[config.mk]
export PLATFORM = ihp-sg13g2
export DESIGN_NAME = ledstrip_frame_arbiter
export DESIGN_NICKNAME = d
export VERILOG_FILES = /design/src/rtl/ledstrip_frame_arbiter.sv
export SDC_FILE = /design/constraint.sdc
export NUM_CORES = 1
export LEC_CHECK = 0
export BUFFER_PORTS_ARGS = -buffer_cell sg13g2_buf_2
export CELL_PAD_IN_SITES_DETAIL_PLACEMENT = 1
export CELL_PAD_IN_SITES_GLOBAL_PLACEMENT = 2
export CORE_UTILIZATION = 37
export DETAILED_ROUTE_END_ITERATION = 10
export GPL_ROUTABILITY_DRIVEN = 0
export GPL_TIMING_DRIVEN = 0
export PLACE_DENSITY_LB_ADDON = 0.1
export REMOVE_ABC_BUFFERS = 1
export SYNTH_ARGS = -nofsm -noshare
export SYNTH_HDL_FRONTEND = slang
export SYNTH_SLANG_ARGS = --single-unit
export TNS_END_PERCENT = 30
[constraint.sdc]
create_clock -name clk -period 3.2 [get_ports clk]
set_input_delay 0.64 -clock clk [delete_from_list [all_inputs] [get_ports clk]]
set_output_delay 0.64 -clock clk [all_outputs]
set_load 0.03 [all_outputs]
[src/rtl/ledstrip_frame_arbiter.sv]
// rtl/ledstrip_frame_arbiter.sv - two-source frame arbiter in front of a single ws2812b strip driver
//
// Ports:
//   clk, rst_n                         clock, asynchronous active-low reset
//   num_leds                           pixels per frame, sampled when a grant issues
//   a_req / b_req                      level frame requests from the two sources
//   a_grant / b_grant                  source owns the current frame
//   x_pix_valid/data/last, x_pix_ready pixel handshake with each source
//   drv_data, drv_valid, drv_ready     pixel hand-off to the strip driver
//   drv_latch                          strip reset gap after the last pixel
//   frame_done                         one-cycle pulse when the gap ends
//   busy                               arbiter is not idle
//
// Build option: define LEDARB_FIXED_PRIO_EN for fixed priority (port A wins ties);
// otherwise ties are resolved round-robin.

module ledstrip_frame_arbiter #(
    parameter int DATA_W           = 24,
    parameter int CNT_W            = 9,
    parameter int LATCH_GAP_CYCLES = 1200
) (
    input  logic              clk,
    input  logic              rst_n,
    input  logic [CNT_W-1:0]  num_leds,
    input  logic              a_req,
    output logic              a_grant,
    input  logic              a_pix_valid,
    input  logic [DATA_W-1:0] a_pix_data,
    input  logic              a_pix_last,
    output logic              a_pix_ready,
    input  logic              b_req,
    output logic              b_grant,
    input  logic              b_pix_valid,
    input  logic [DATA_W-1:0] b_pix_data,
    input  logic              b_pix_last,
    output logic              b_pix_ready,
    output logic [DATA_W-1:0] drv_data,
    output logic              drv_valid,
    input  logic              drv_ready,
    output logic              drv_latch,
    output logic              frame_done,
    output logic              busy
);

    localparam int GAP_W = $clog2(LATCH_GAP_CYCLES + 1);

    typedef enum logic [1:0] {IDLE, FETCH, SEND, GAP} state_t;

    state_t             state, state_nxt;
    logic               sel_b;      // granted port: 0 = A, 1 = B
    logic               pad;        // remaining pixels of this frame are sent as zero
    logic [CNT_W-1:0]   frame_len;
    logic [CNT_W-1:0]   pix_cnt;
    logic [GAP_W-1:0]   gap_cnt;

`ifndef LEDARB_FIXED_PRIO_EN
    logic               last_b;     // last granted port was B
`endif

    logic               owned;
    logic               cur_req, cur_valid, cur_last;
    logic [DATA_W-1:0]  cur_data;
    logic [CNT_W-1:0]   cnt_inc;
    logic               pick_b, start, accept, gap_end;

    assign owned     = (state == FETCH) || (state == SEND);
    assign cur_req   = sel_b ? b_req       : a_req;
    assign cur_valid = sel_b ? b_pix_valid : a_pix_valid;
    assign cur_last  = sel_b ? b_pix_last  : a_pix_last;
    assign cur_data  = sel_b ? b_pix_data  : a_pix_data;
    assign cnt_inc   = pix_cnt + 1'b1;

`ifdef LEDARB_FIXED_PRIO_EN
    assign pick_b = !a_req;
`else
    // On a tie the port that did not own the previous frame wins.
    assign pick_b = b_req && (!a_req || !last_b);
`endif

    assign start   = (state == IDLE) && (num_leds != '0) && (a_req || b_req);
    // The driver drops drv_ready when it picks up drv_valid; that cycle is the acceptance.
    assign accept  = (state == SEND) && drv_valid && !drv_ready;
    assign gap_end = (state == GAP) && (gap_cnt == GAP_W'(LATCH_GAP_CYCLES - 1));

    always_comb begin
        state_nxt   = state;
        a_grant     = owned && !sel_b;
        b_grant     = owned && sel_b;
        a_pix_ready = (state == FETCH) && !pad && !sel_b;
        b_pix_ready = (state == FETCH) && !pad && sel_b;
        drv_latch   = (state == GAP);
        busy        = (state != IDLE);
        case (state)
            IDLE:    if (start) state_nxt = FETCH;
            FETCH:   if (pad || cur_valid) state_nxt = SEND;
            SEND:    if (accept) state_nxt = (cnt_inc == frame_len) ? GAP : FETCH;
            GAP:     if (gap_end) state_nxt = IDLE;
            default: state_nxt = IDLE;
        endcase
    end

    always_ff @(posedge clk or negedge rst_n) begin
        if (!rst_n) begin
            state      <= IDLE;
            sel_b      <= 1'b0;
            pad        <= 1'b0;
            frame_len  <= '0;
            pix_cnt    <= '0;
            gap_cnt    <= '0;
            drv_data   <= '0;
            drv_valid  <= 1'b0;
            frame_done <= 1'b0;
`ifndef LEDARB_FIXED_PRIO_EN
            last_b     <= 1'b1;
`endif
        end else begin
            state      <= state_nxt;
            frame_done <= gap_end;
            case (state)
                IDLE: begin
                    if (start) begin
                        sel_b     <= pick_b;
                        frame_len <= num_leds;
                        pix_cnt   <= '0;
                        pad       <= 1'b0;
`ifndef LEDARB_FIXED_PRIO_EN
                        last_b    <= pick_b;
`endif
                    end
                end
                FETCH: begin
                    if (pad) begin
                        drv_data <= '0;
                    end else begin
                        if (cur_valid) begin
                            drv_data <= cur_data;
                            // Source finished early: fill the rest of the frame with zeros.
                            if (cur_last && (cnt_inc < frame_len)) pad <= 1'b1;
                        end
                        if (!cur_req) pad <= 1'b1;
                    end
                end
                SEND: begin
                    if (accept) begin
                        drv_valid <= 1'b0;
                        pix_cnt   <= cnt_inc;
                        gap_cnt   <= '0;
                    end else begin
                        drv_valid <= drv_ready;
                    end
                    if (!cur_req) pad <= 1'b1;
                end
                GAP: begin
                    gap_cnt <= gap_cnt + 1'b1;
                end
                default: ;
            endcase
        end
    end

endmodule

==> results of run 1 <==
==> per-stage QoR <==
| step | utilization | hold slack, ps | worst slack [ps] | power (W) |
|---|---|---|---|---|
| final | 0.4581 | 307.3 | 928.9 | 0.003352 |
| after detailed placement | 0.4338 | 300.8 | 1009 | 0.002768 |
| after CTS | 0.4581 | 309.9 | 873.8 | 0.003388 |
| after global routing | 0.4581 | 318.1 | 734.8 | 0.003574 |
| after global placement | 0.4142 | 283.8 | 807.0 | 0.002659 |
| after floorplan | - | 269.9 | 1282 | 0.002294 |
==> cells in the mapped netlist <==
cell type   n
dfrbpq_1   60
a21oi_1    42
a21o_1     38
nor3_1     34
and2_1     31
buf_1      30
nand2_1    24
o21ai_1    22
inv_1      21
a22oi_1    16
nand2b_1   16
mux2_1     15
nor2_1     15
nor2b_1    13
nand3_1    10
and4_1      6
buf_8       5
xnor2_1     4
nand4_1     3
or4_1       3
a221oi_1    2
and3_1      2
nor4_1      2
or2_1       2
or2_2       2
buf_16      1
buf_2       1
mux2_2      1
nand3b_1    1
or3_1       1
==> worst max-delay path by stage <==
| stage | depth (start not counted) | to | startpoint |
|---|---|---|---|
| after CTS | 7 | b_pix_ready | sel_b$_DFFE_PN0P_ |
| after detailed placement | 9 | pix_cnt[2]$_DFFE_PN0P_ | num_leds[6] |
| after floorplan | 6 | drv_data[0]$_DFFE_PN0P_ | a_pix_valid |
| after global placement | 7 | drv_data[10]$_DFFE_PN0P_ | a_pix_valid |
| final | 7 | b_pix_ready | sel_b$_DFFE_PN0P_ |
| after global routing | 7 | b_pix_ready | sel_b$_DFFE_PN0P_ |
==> cells by family after synthesis <==
group,count (synthesis),synth area share
AOI/OAI and AO/OA,120,0.1929
xor gates and xnor gates,4,0.008848
buffers and inverters,58,0.07687
DFF,60,0.4479
muxes,16,0.04452
and+or+nand+nor,165,0.2289
==> flip-flops by register name (all words and copies together), names as in the netlist <==
| signal | cells |
|---|---|
| state | 2 |
| frame_len | 9 |
| gap_cnt | 11 |
| last_b | 1 |
| sel_b | 1 |
| drv_data | 24 |
| pad | 1 |
| pix_cnt | 9 |
| frame_done | 1 |
| drv_valid | 1 |
==> layout make-up <==
class,count,area share
clock buffer,17,0.05024
sequential,60,0.3768
inverter,21,0.01465
multi-input combinational,305,0.3999
clock inverter,4,0.002791
timing repair buffer,143,0.1556
==> routing by layer <==
layer	wire length, um	part of all wire	global-route usage
Metal2	8006	0.52	0.1873
Metal4	152	0.0098	0
Metal5	0	0	0
Metal3	7347	0.47	0.1264
==> power by group through the flow <==
stage	sequential, W	combinational (W)	clock, W
finish	0.00154	0.00120	0.000612
global route	0.00157	0.00134	0.000662
CTS	0.00154	0.00122	0.000625
detailed placement	0.00155	0.00122	0
global placement	0.00167	0.000989	0
floorplan	0.00170	0.000590	0
==> impl_results.md, run 1 <==
- VDD IR-drop max: 7.204 mV
- CTS sink count: 60
- Pint: approximately 0.0023 W
- Failing checks: max-fanout violations
- Clock Root Buffer: buf_4
- Sw Share: 0.3208
- TritonCTS clock tree: done
- Via count: ~3.4k
- Synth top area share: 0.4479
- Die X: ~170 um
- Hold_sp: drv_data[12]$_DFFE_PN0P_
- Placed cell area: 7386 um^2
- Hold Crit Depth: 1
- Sequential-to-total area share from yosys stat: 0.4479
- Post CTS Setup Buffer Count: 0
- P&R area growth vs syn: 18.86%
- Tap Count: 0
- Final std cells w/o fill: 550
- Nets: about 600
- Slowest-stage cell, CP: buf_1
- Startpoint Class: register
- Worst slew margin: 0.8779
- Fmax achieved: 440.3 MHz
- Flop pwr share: 0.460
- Synth Instances: 423
- Drt wl/cell: 28.19 um
- 1st-pass router iterations: 4
- Commonest non-fill, non-tap cell in the layout: buf_2
- DP HPWL: 12340 um
- Critical path, cell by cell: buf_1, buf_1, buf_1, inv_1, buf_1, nor3_1, buf_2
- Actual slew at the worst max-slew pin: 306.2 ps
- Pins over their fanout limit: 1
- Final count of negative-setup-slack endpoints: 0
- RSZ-0062 raised after global routing: false
- Depth of the CTS H-tree: 4
- Crit path DAT: 1630 ps
- Worst reg2reg setup slack: 1310 ps
- Outcome: complete, but fails checks
- Worst-path fanout max: 8
- Overall die height: 168.2 um
- Final Instance Area: 7800 um^2
- Clock Path Buffers: 2
- Vias in the first global route: around 3.7k
- First-pass GRT wire length: 24700 um
- Initial antenna violation count: 0
- Sequential Area: 2939 um^2
- GRT Util Overall: 0.07679
- Final Cycle Share: 0.7097
- Synth Register Bits: 60
- Placed cell count: 529
- Ys Warns: 1
- PwrDens: approximately 430 nW/um^2
- Largest net degree at the start of global routing: 17
- Crit path largest cell delay: 200 ps
- Average size of a mapped cell: between 15 and 20 um^2
- I/O Pins: 98
- Post-synthesis cell area: 6563 um^2
- Crit path top cell by count: buf_1
- Yosys cell types: 30
- Post-CTS sizing: 0
- Pleak: 566.8 nW
- Core footprint: 17030 um^2
- DR vias/cell: 6.129
- Final WL: 15510 um
- Required @ worst endpoint: 2560 ps
- Hold WC Path Type: reg2reg
- Filler Cell Count: 1219
- Top cells by area, synth: dfrbpq_1, a21o_1, a21oi_1, nor3_1, and2_1
- Reg clk slew, reported paths: approximately 30 ps
- # rows: 34
- DRT antenna net count: 0
- Multi-input logic area: 3119 um^2
- Worst hold endpoint: drv_data[12]$_DFFE_PN0P_
- Buf/Inv on CP: 6
- Max-cap viol count: 0
- Max Clock Skew: about 12 ps
- Initial Util: 0.3854
- Crit path time final: approximately 2300 ps
- Hold Buf Count CTS: 0
- Die ar.: 28280 um^2
- Area leader, netlist: dfrbpq_1
- DR DRC count: 0
- Port Buf Inserts: 97
- Reg-to-Reg End: pix_cnt[2]$_DFFE_PN0P_
- Setup CP Type: reg2out
- Commonest cells after routing, fill and taps aside: buf_2, dfrbpq_1, buf_1, a21oi_1, a21o_1
- Crit-path leading delay family: buffers and inverters
- Share of layout cells above drive strength 1: 0.2127
- CP endpoint kind: output port
- DRT iter0 DRCs: 160
- Reg2reg start: state[1]$_DFFE_PN0P_
- Final hold vios: 0
- Total grt overflow: 0
- Comb power frac: 0.358
- CTS buffer count: 17
- Clock share of power: 0.183
- Cells on worst reg2reg path: 10
- Final Max Slew Viols: 0
- Sum of negative setup slack: 0 ps
- Ant diodes: 0
- Sw Pwr: between 0.001 and 0.0015 W
- Clock latency at the later pin of the worst-skew pair: approximately 340 ps
Power figures use the tool's default switching activity.
==> run 2, diff against run 1 <==
--- a/config.mk
+++ b/config.mk
@@ -8,7 +8,7 @@
 export BUFFER_PORTS_ARGS = -buffer_cell sg13g2_buf_2
 export CELL_PAD_IN_SITES_DETAIL_PLACEMENT = 1
 export CELL_PAD_IN_SITES_GLOBAL_PLACEMENT = 2
-export CORE_UTILIZATION = 37
+export CORE_UTILIZATION = 31
 export DETAILED_ROUTE_END_ITERATION = 10
 export GPL_ROUTABILITY_DRIVEN = 0
 export GPL_TIMING_DRIVEN = 0
==> constraint.sdc (replaced) <==
create_clock -name clk -period 1.8 [get_ports clk]
set_input_delay 0.36 -clock clk [delete_from_list [all_inputs] [get_ports clk]]
set_output_delay 0.36 -clock clk [all_outputs]
set_load 0.03 [all_outputs]
==> impl_results.md, run 2 (synthesis gave the netlist of run 1 again) <==
- Outcome: complete, but fails checks
- Failing checks: max-fanout violations
- Reg2reg start: state[1]$_DFFE_PN0P_
- Flop pwr share: 0.409
- Pleak: 790.3 nW
- Clock latency at the later pin of the worst-skew pair: roughly 290 ps
- I/O Pins: 98
- Hold WC Path Type: in2reg
- RSZ-0062 raised after global routing: false
- Worst Setup SP: state[1]$_DFFE_PN0P_
- DP HPWL: 13220 um
- Overall die height: between 150 and 200 um
- Setup CP Type: reg2reg
- Depth of the CTS H-tree: 4
- Reg-to-Reg End: gap_cnt[10]$_DFFE_PN0P_
- Pins over their fanout limit: 1
- Critical path destination: gap_cnt[10]$_DFFE_PN0P_
- Final hold vios: 0
- Clock share of power: 0.273
- Crit-path leading delay family: simple AND/OR/NAND/NOR gates
- GRT Util Overall: 0.07012
- Final count of negative-setup-slack endpoints: 0
- Drt wl/cell: 30.18 um
- Cells on worst reg2reg path: 8
- Critical Path Stages: 8
- Max-cap viol count: 0
- First-pass GRT wire length: 25970 um
- Max Clock Skew: 8.116 ps
- WHS: approximately 270 ps
- Final Max Slew Viols: 0
- Final std cells w/o fill: 552
- Placed cell count: between 500 and 600
- Worst slew margin: 0.8604
- Vias in the first global route: approximately 3.7k
- Largest net degree at the start of global routing: 17
- Final Instance Area: just over 8000 um^2
- Tap Count: 0
- PwrDens: 825.9 nW/um^2
- Total grt overflow: 0
- Share of layout cells above drive strength 1: 0.2283
- Sw Pwr: 0.002044 W
- Pint: 0.004717 W
- Power Total: 0.006762 W
- Placed cell area: 7394 um^2
- Crit path DAT: 1850 ps
- Startpoint Class: register
- Initial Util: 0.3152
- CTS sink count: 60
- Initial antenna violation count: 0
- 1st-pass router iterations: 4
- CTS buffer count: 17
- Clock Root Buffer: buf_8
- Hold Buf Count CTS: 0
- Biggest regs: drv_data: 24 flops, gap_cnt: 11 flops
- Commonest cells after routing, fill and taps aside: buf_2, dfrbpq_1, a21oi_1, buf_1, a21o_1
- # rows: 38
- Crit path time final: 1676 ps
- DR vias/cell: 6.145
- Final WL: about 17000 um
- Max reg flops: 24
- Reg clk slew, reported paths: 30 ps
- Buf/Inv on CP: 3
- Slowest-stage cell, CP: nand4_1
- Port Buf Inserts: just under 100
- DRT antenna net count: 0
- Actual slew at the worst max-slew pin: roughly 350 ps
- Required @ worst endpoint: between 1500 and 2000 ps
- Crit path largest cell delay: roughly 250 ps
- Comb power frac: 0.319
- Critical path, cell by cell: buf_1, buf_1, and2_1, and2_1, nand4_1, nor3_1, mux2_1, inv_1
- TritonCTS clock tree: done
- Worst-path fanout max: 8
- Ant diodes: 0
- DR DRC count: 0
- Die ar.: 32580 um^2
- Nets: 616
- Via count: between 3k and 4k
- CP endpoint kind: register
- Core footprint: roughly 21000 um^2
- Final Cycle Share: 0.9312
- Fmax achieved: 596.6 MHz
- P&R area growth vs syn: 24.77%
- Largest Register: drv_data
- DRT iter0 DRCs: approximately 110
- Clock Path Buffers: 2
- Worst reg2reg setup slack: 120 ps
- Commonest non-fill, non-tap cell in the layout: buf_2
- Die X: 180.5 um
- VDD IR-drop max: 16.49 mV
- Sw Share: 0.3023
-- run 2: cell types whose count changed in the layout (fill, tap and decap cells not counted) --
cell    before  now
buf_1       46   39
buf_4        1    0
buf_16       0   16
buf_2       97  106
buf_8       16    1
-- run 2: metal layers --
| metal | up-vias | global-route usage | wire [um] |
|---|---|---|---|
| Metal1 | 1777 | - | - |
| Metal2 | 1585 | 0.1693 | 8530 |
| Metal3 | 30 | 0.1168 | 7933 |
| Metal4 | 0 | 0 | 198 |
| Metal5 | - | 0 | 0 |
-- run 2: worst min-delay path by stage --
stage,from,endpoint,depth (start not counted)
floorplan,last_b$_DFFE_PN1P_,last_b$_DFFE_PN1P_,1
global placement,last_b$_DFFE_PN1P_,last_b$_DFFE_PN1P_,1
detailed placement,last_b$_DFFE_PN1P_,last_b$_DFFE_PN1P_,1
CTS,num_leds[0],frame_len[0]$_DFFE_PN0P_,2
global route,num_leds[0],frame_len[0]$_DFFE_PN0P_,2
finish,a_req,last_b$_DFFE_PN1P_,3
-- run 2: final cells by class --
type                            count  area, um^2
Sequential cell                    60        2939
Inverter                           21       114.3
Clock buffer                       17       749.3
Multi-Input combinational cell    305        3119
Timing Repair Buffer              145        1245
Clock inverter                      4       21.77
Fill cell                        1486       12630
-- run 2: tightest hold or removal path, stage by stage --
cell     delay, ps
buf_2           70
nand2_1         50
o21ai_1         50
-- run 2: power groups by stage --
stage	Clock, W	Combinational, W	Sequential, W
floorplan	0	0.00105	0.00303
global placement	0	0.00177	0.00297
detailed placement	0	0.00217	0.00278
CTS	0.00187	0.00219	0.00276
global route	0.00193	0.00240	0.00282
finish	0.00184	0.00215	0.00276
-- run 2: metrics by stage --
step,setup slack (ps),utilization,setup TNS [ps]
final,123.8,0.3933,0
after global routing,11.44,0.3933,0
after CTS,12.15,0.3932,0
after detailed placement,-102.1,0.3551,-599.9
after global placement,-437.5,0.3387,-11160
after floorplan,162.5,-,0
-- run 2: repair_timing --
item | in CTS | in global routing
gates resized for setup | 3 | 5
hold endpoints to repair | 0 | 0
setup buffers | 2 | 0
pin swaps | 1 | 1
endpoints found under the setup margin | 9 | 11
cloned | 0 | 0
==> run 3, diff against run 2 <==
--- a/config.mk
+++ b/config.mk
@@ -12,7 +12,7 @@
 export DETAILED_ROUTE_END_ITERATION = 10
 export GPL_ROUTABILITY_DRIVEN = 0
 export GPL_TIMING_DRIVEN = 0
-export PLACE_DENSITY_LB_ADDON = 0.1
+export PLACE_DENSITY_LB_ADDON = 0.3
 export REMOVE_ABC_BUFFERS = 1
 export SYNTH_ARGS = -nofsm -noshare
 export SYNTH_HDL_FRONTEND = slang
==> impl_results.md, run 3 (synthesis gave the netlist of run 1 again) <==
- Drt wl/cell: 29.56 um
- Clock latency at the later pin of the worst-skew pair: 290 ps
- Commonest cells after routing, fill and taps aside: buf_2, dfrbpq_1, buf_1, a21oi_1, a21o_1
- Final count of negative-setup-slack endpoints: 0
- Worst slew margin: 0.8628
- Filler Cell Count: roughly 1.5k
- DR vias/cell: between 6 and 7
- Worst Slack Setup Final: roughly 110 ps
- Final Cycle Share: 0.9371
- CP endpoint kind: register
- Crit path time final: 1687 ps
- Initial antenna violation count: 0
- PwrDens: 826.5 nW/um^2
- Commonest non-fill, non-tap cell in the layout: buf_2
- GRT Util Overall: 0.06967
- Nets: 621
- CTS buffer count: 17
- First-pass GRT wire length: 25910 um
- DR DRC count: 0
- DRT iter0 DRCs: 193
- CTS sink count: 60
- Pleak: between 700 and 800 nW
- Required @ worst endpoint: 1960 ps
- Pins over their fanout limit: 1
- DRT antenna net count: 0
- Final Max Slew Viols: 0
- Crit path DAT: 1850 ps
- Max-cap viol count: 0
- VDD IR-drop max: 8.714 mV
- Startpoint Class: register
- Largest Register: drv_data
- P&R area growth vs syn: 25.63%
- DP HPWL: 13040 um
- Worst reg2reg setup slack: between 100 and 150 ps
- Die ar.: 32580 um^2
- Fmax achieved: 592.9 MHz
- Core footprint: 20820 um^2
- I/O Pins: 98
- Tap Count: 0
- Final WL: 16470 um
- Setup CP Type: reg2reg
- Clock Path Buffers: 2
- TritonCTS clock tree: done
- Worst-path fanout max: 8
- Ant diodes: 0
- Final hold vios: 0
- Reg clk slew, reported paths: 30 ps
- Max Clock Skew: 4.284 ps
- 1st-pass router iterations: 4
- Power Total: 0.006814 W
- Max reg flops: 24
- Vias in the first global route: 3783
- Share of layout cells above drive strength 1: 0.2316
- Depth of the CTS H-tree: 4
- Dpl ws: -196.5 ps
- Failing checks: max-fanout violations
- Clock Root Buffer: buf_8
- Overall die height: around 180 um
- Initial Util: 0.3152
- Actual slew at the worst max-slew pin: between 300 and 400 ps
- Largest net degree at the start of global routing: 17
- Total grt overflow: 0
- Outcome: complete, but fails checks
- Die X: 180.5 um
- # rows: 38
- Hold WC Path Type: in2reg
- Biggest regs: drv_data: 24 flops, gap_cnt: 11 flops
- Via count: 3418
- Port Buf Inserts: 97
==> run 3: cell count changes in the layout (fill, tap and decap cells not counted), sizes merged <==
cell | before | now
buf | 162 | 167
==> run 3: cell type report <==
type,count,area [um^2],share of cell area
clock buffers,17,749.3,0.09089
clock inverters,4,21.77,0.002641
flip-flops and latches,60,2941,0.3567
multi-input cells,305,3124,0.3790
inverters,21,114.3,0.01386
repair buffers,150,1294,0.1569
==> run 3: metrics by stage <==
step           utilization  hold WS (ps)  cell area [um^2]  TNS [ps]  instances
2_1_floorplan            -         269.9              6173         0        386
3_3_place_gp        0.3387         280.9              7053     -9972        483
3_5_place_dp        0.3554         293.3              7401     -1354        531
4_1_cts             0.3947         253.1              8217    -55.84        556
5_1_grt             0.3960         246.2              8245    -8.078        557
6_report            0.3960         268.9              8245         0        557
==> run 3: worst max-delay path: stages (launching register included) <==
cell	delay (ps)
dfrbpq_1	190
buf_1	180
and4_1	250
buf_2	170
nand3_1	90
buf_2	110
a22oi_1	80
nand4_1	170
or4_1	240
o21ai_1	90
==> run 3: per-layer routing <==
metal	part of all wire	vias up	global-route usage	wire length, um
Metal1	-	1786	-	-
Metal2	0.50	1605	0.1604	8177
Metal3	0.50	27	0.1219	8194
Metal4	0.0058	0	0.0001372	95
Metal5	0	-	0	0
==> run 3: path summary, 6_finish.rpt <==
path / startpoint / to / depth (start not counted)
max: pix_cnt[0]$_DFFE_PN0P_ / state[1]$_DFFE_PN0P_ / 9
min: num_leds[5] / frame_len[5]$_DFFE_PN0P_ / 2
max reg2reg: pix_cnt[0]$_DFFE_PN0P_ / state[1]$_DFFE_PN0P_ / 9
min reg2reg: last_b$_DFFE_PN1P_ / last_b$_DFFE_PN1P_ / 1
max in group asynchronous: rst_n / frame_len[1]$_DFFE_PN0P_ / 4
min in group asynchronous: rst_n / drv_data[19]$_DFFE_PN0P_ / 2
==> run 3: where the power goes <==
group,internal [W],total [W],switching [W]
clock,0.00133,0.00186,0.000523
sequential,0.00250,0.00277,0.000269
combinational,0.000919,0.00219,0.00127
==> run 3: what timing repair did <==
action | 4_1_cts | 5_1_grt
hold endpoints to repair | 0 | 0
endpoints found under the setup margin | 17 | 18
setup buffers | 4 | 2
pin swaps | 0 | 1
gates resized for setup | 5 | 6
hold buffers | 0 | 0
gates cloned | 0 | 0
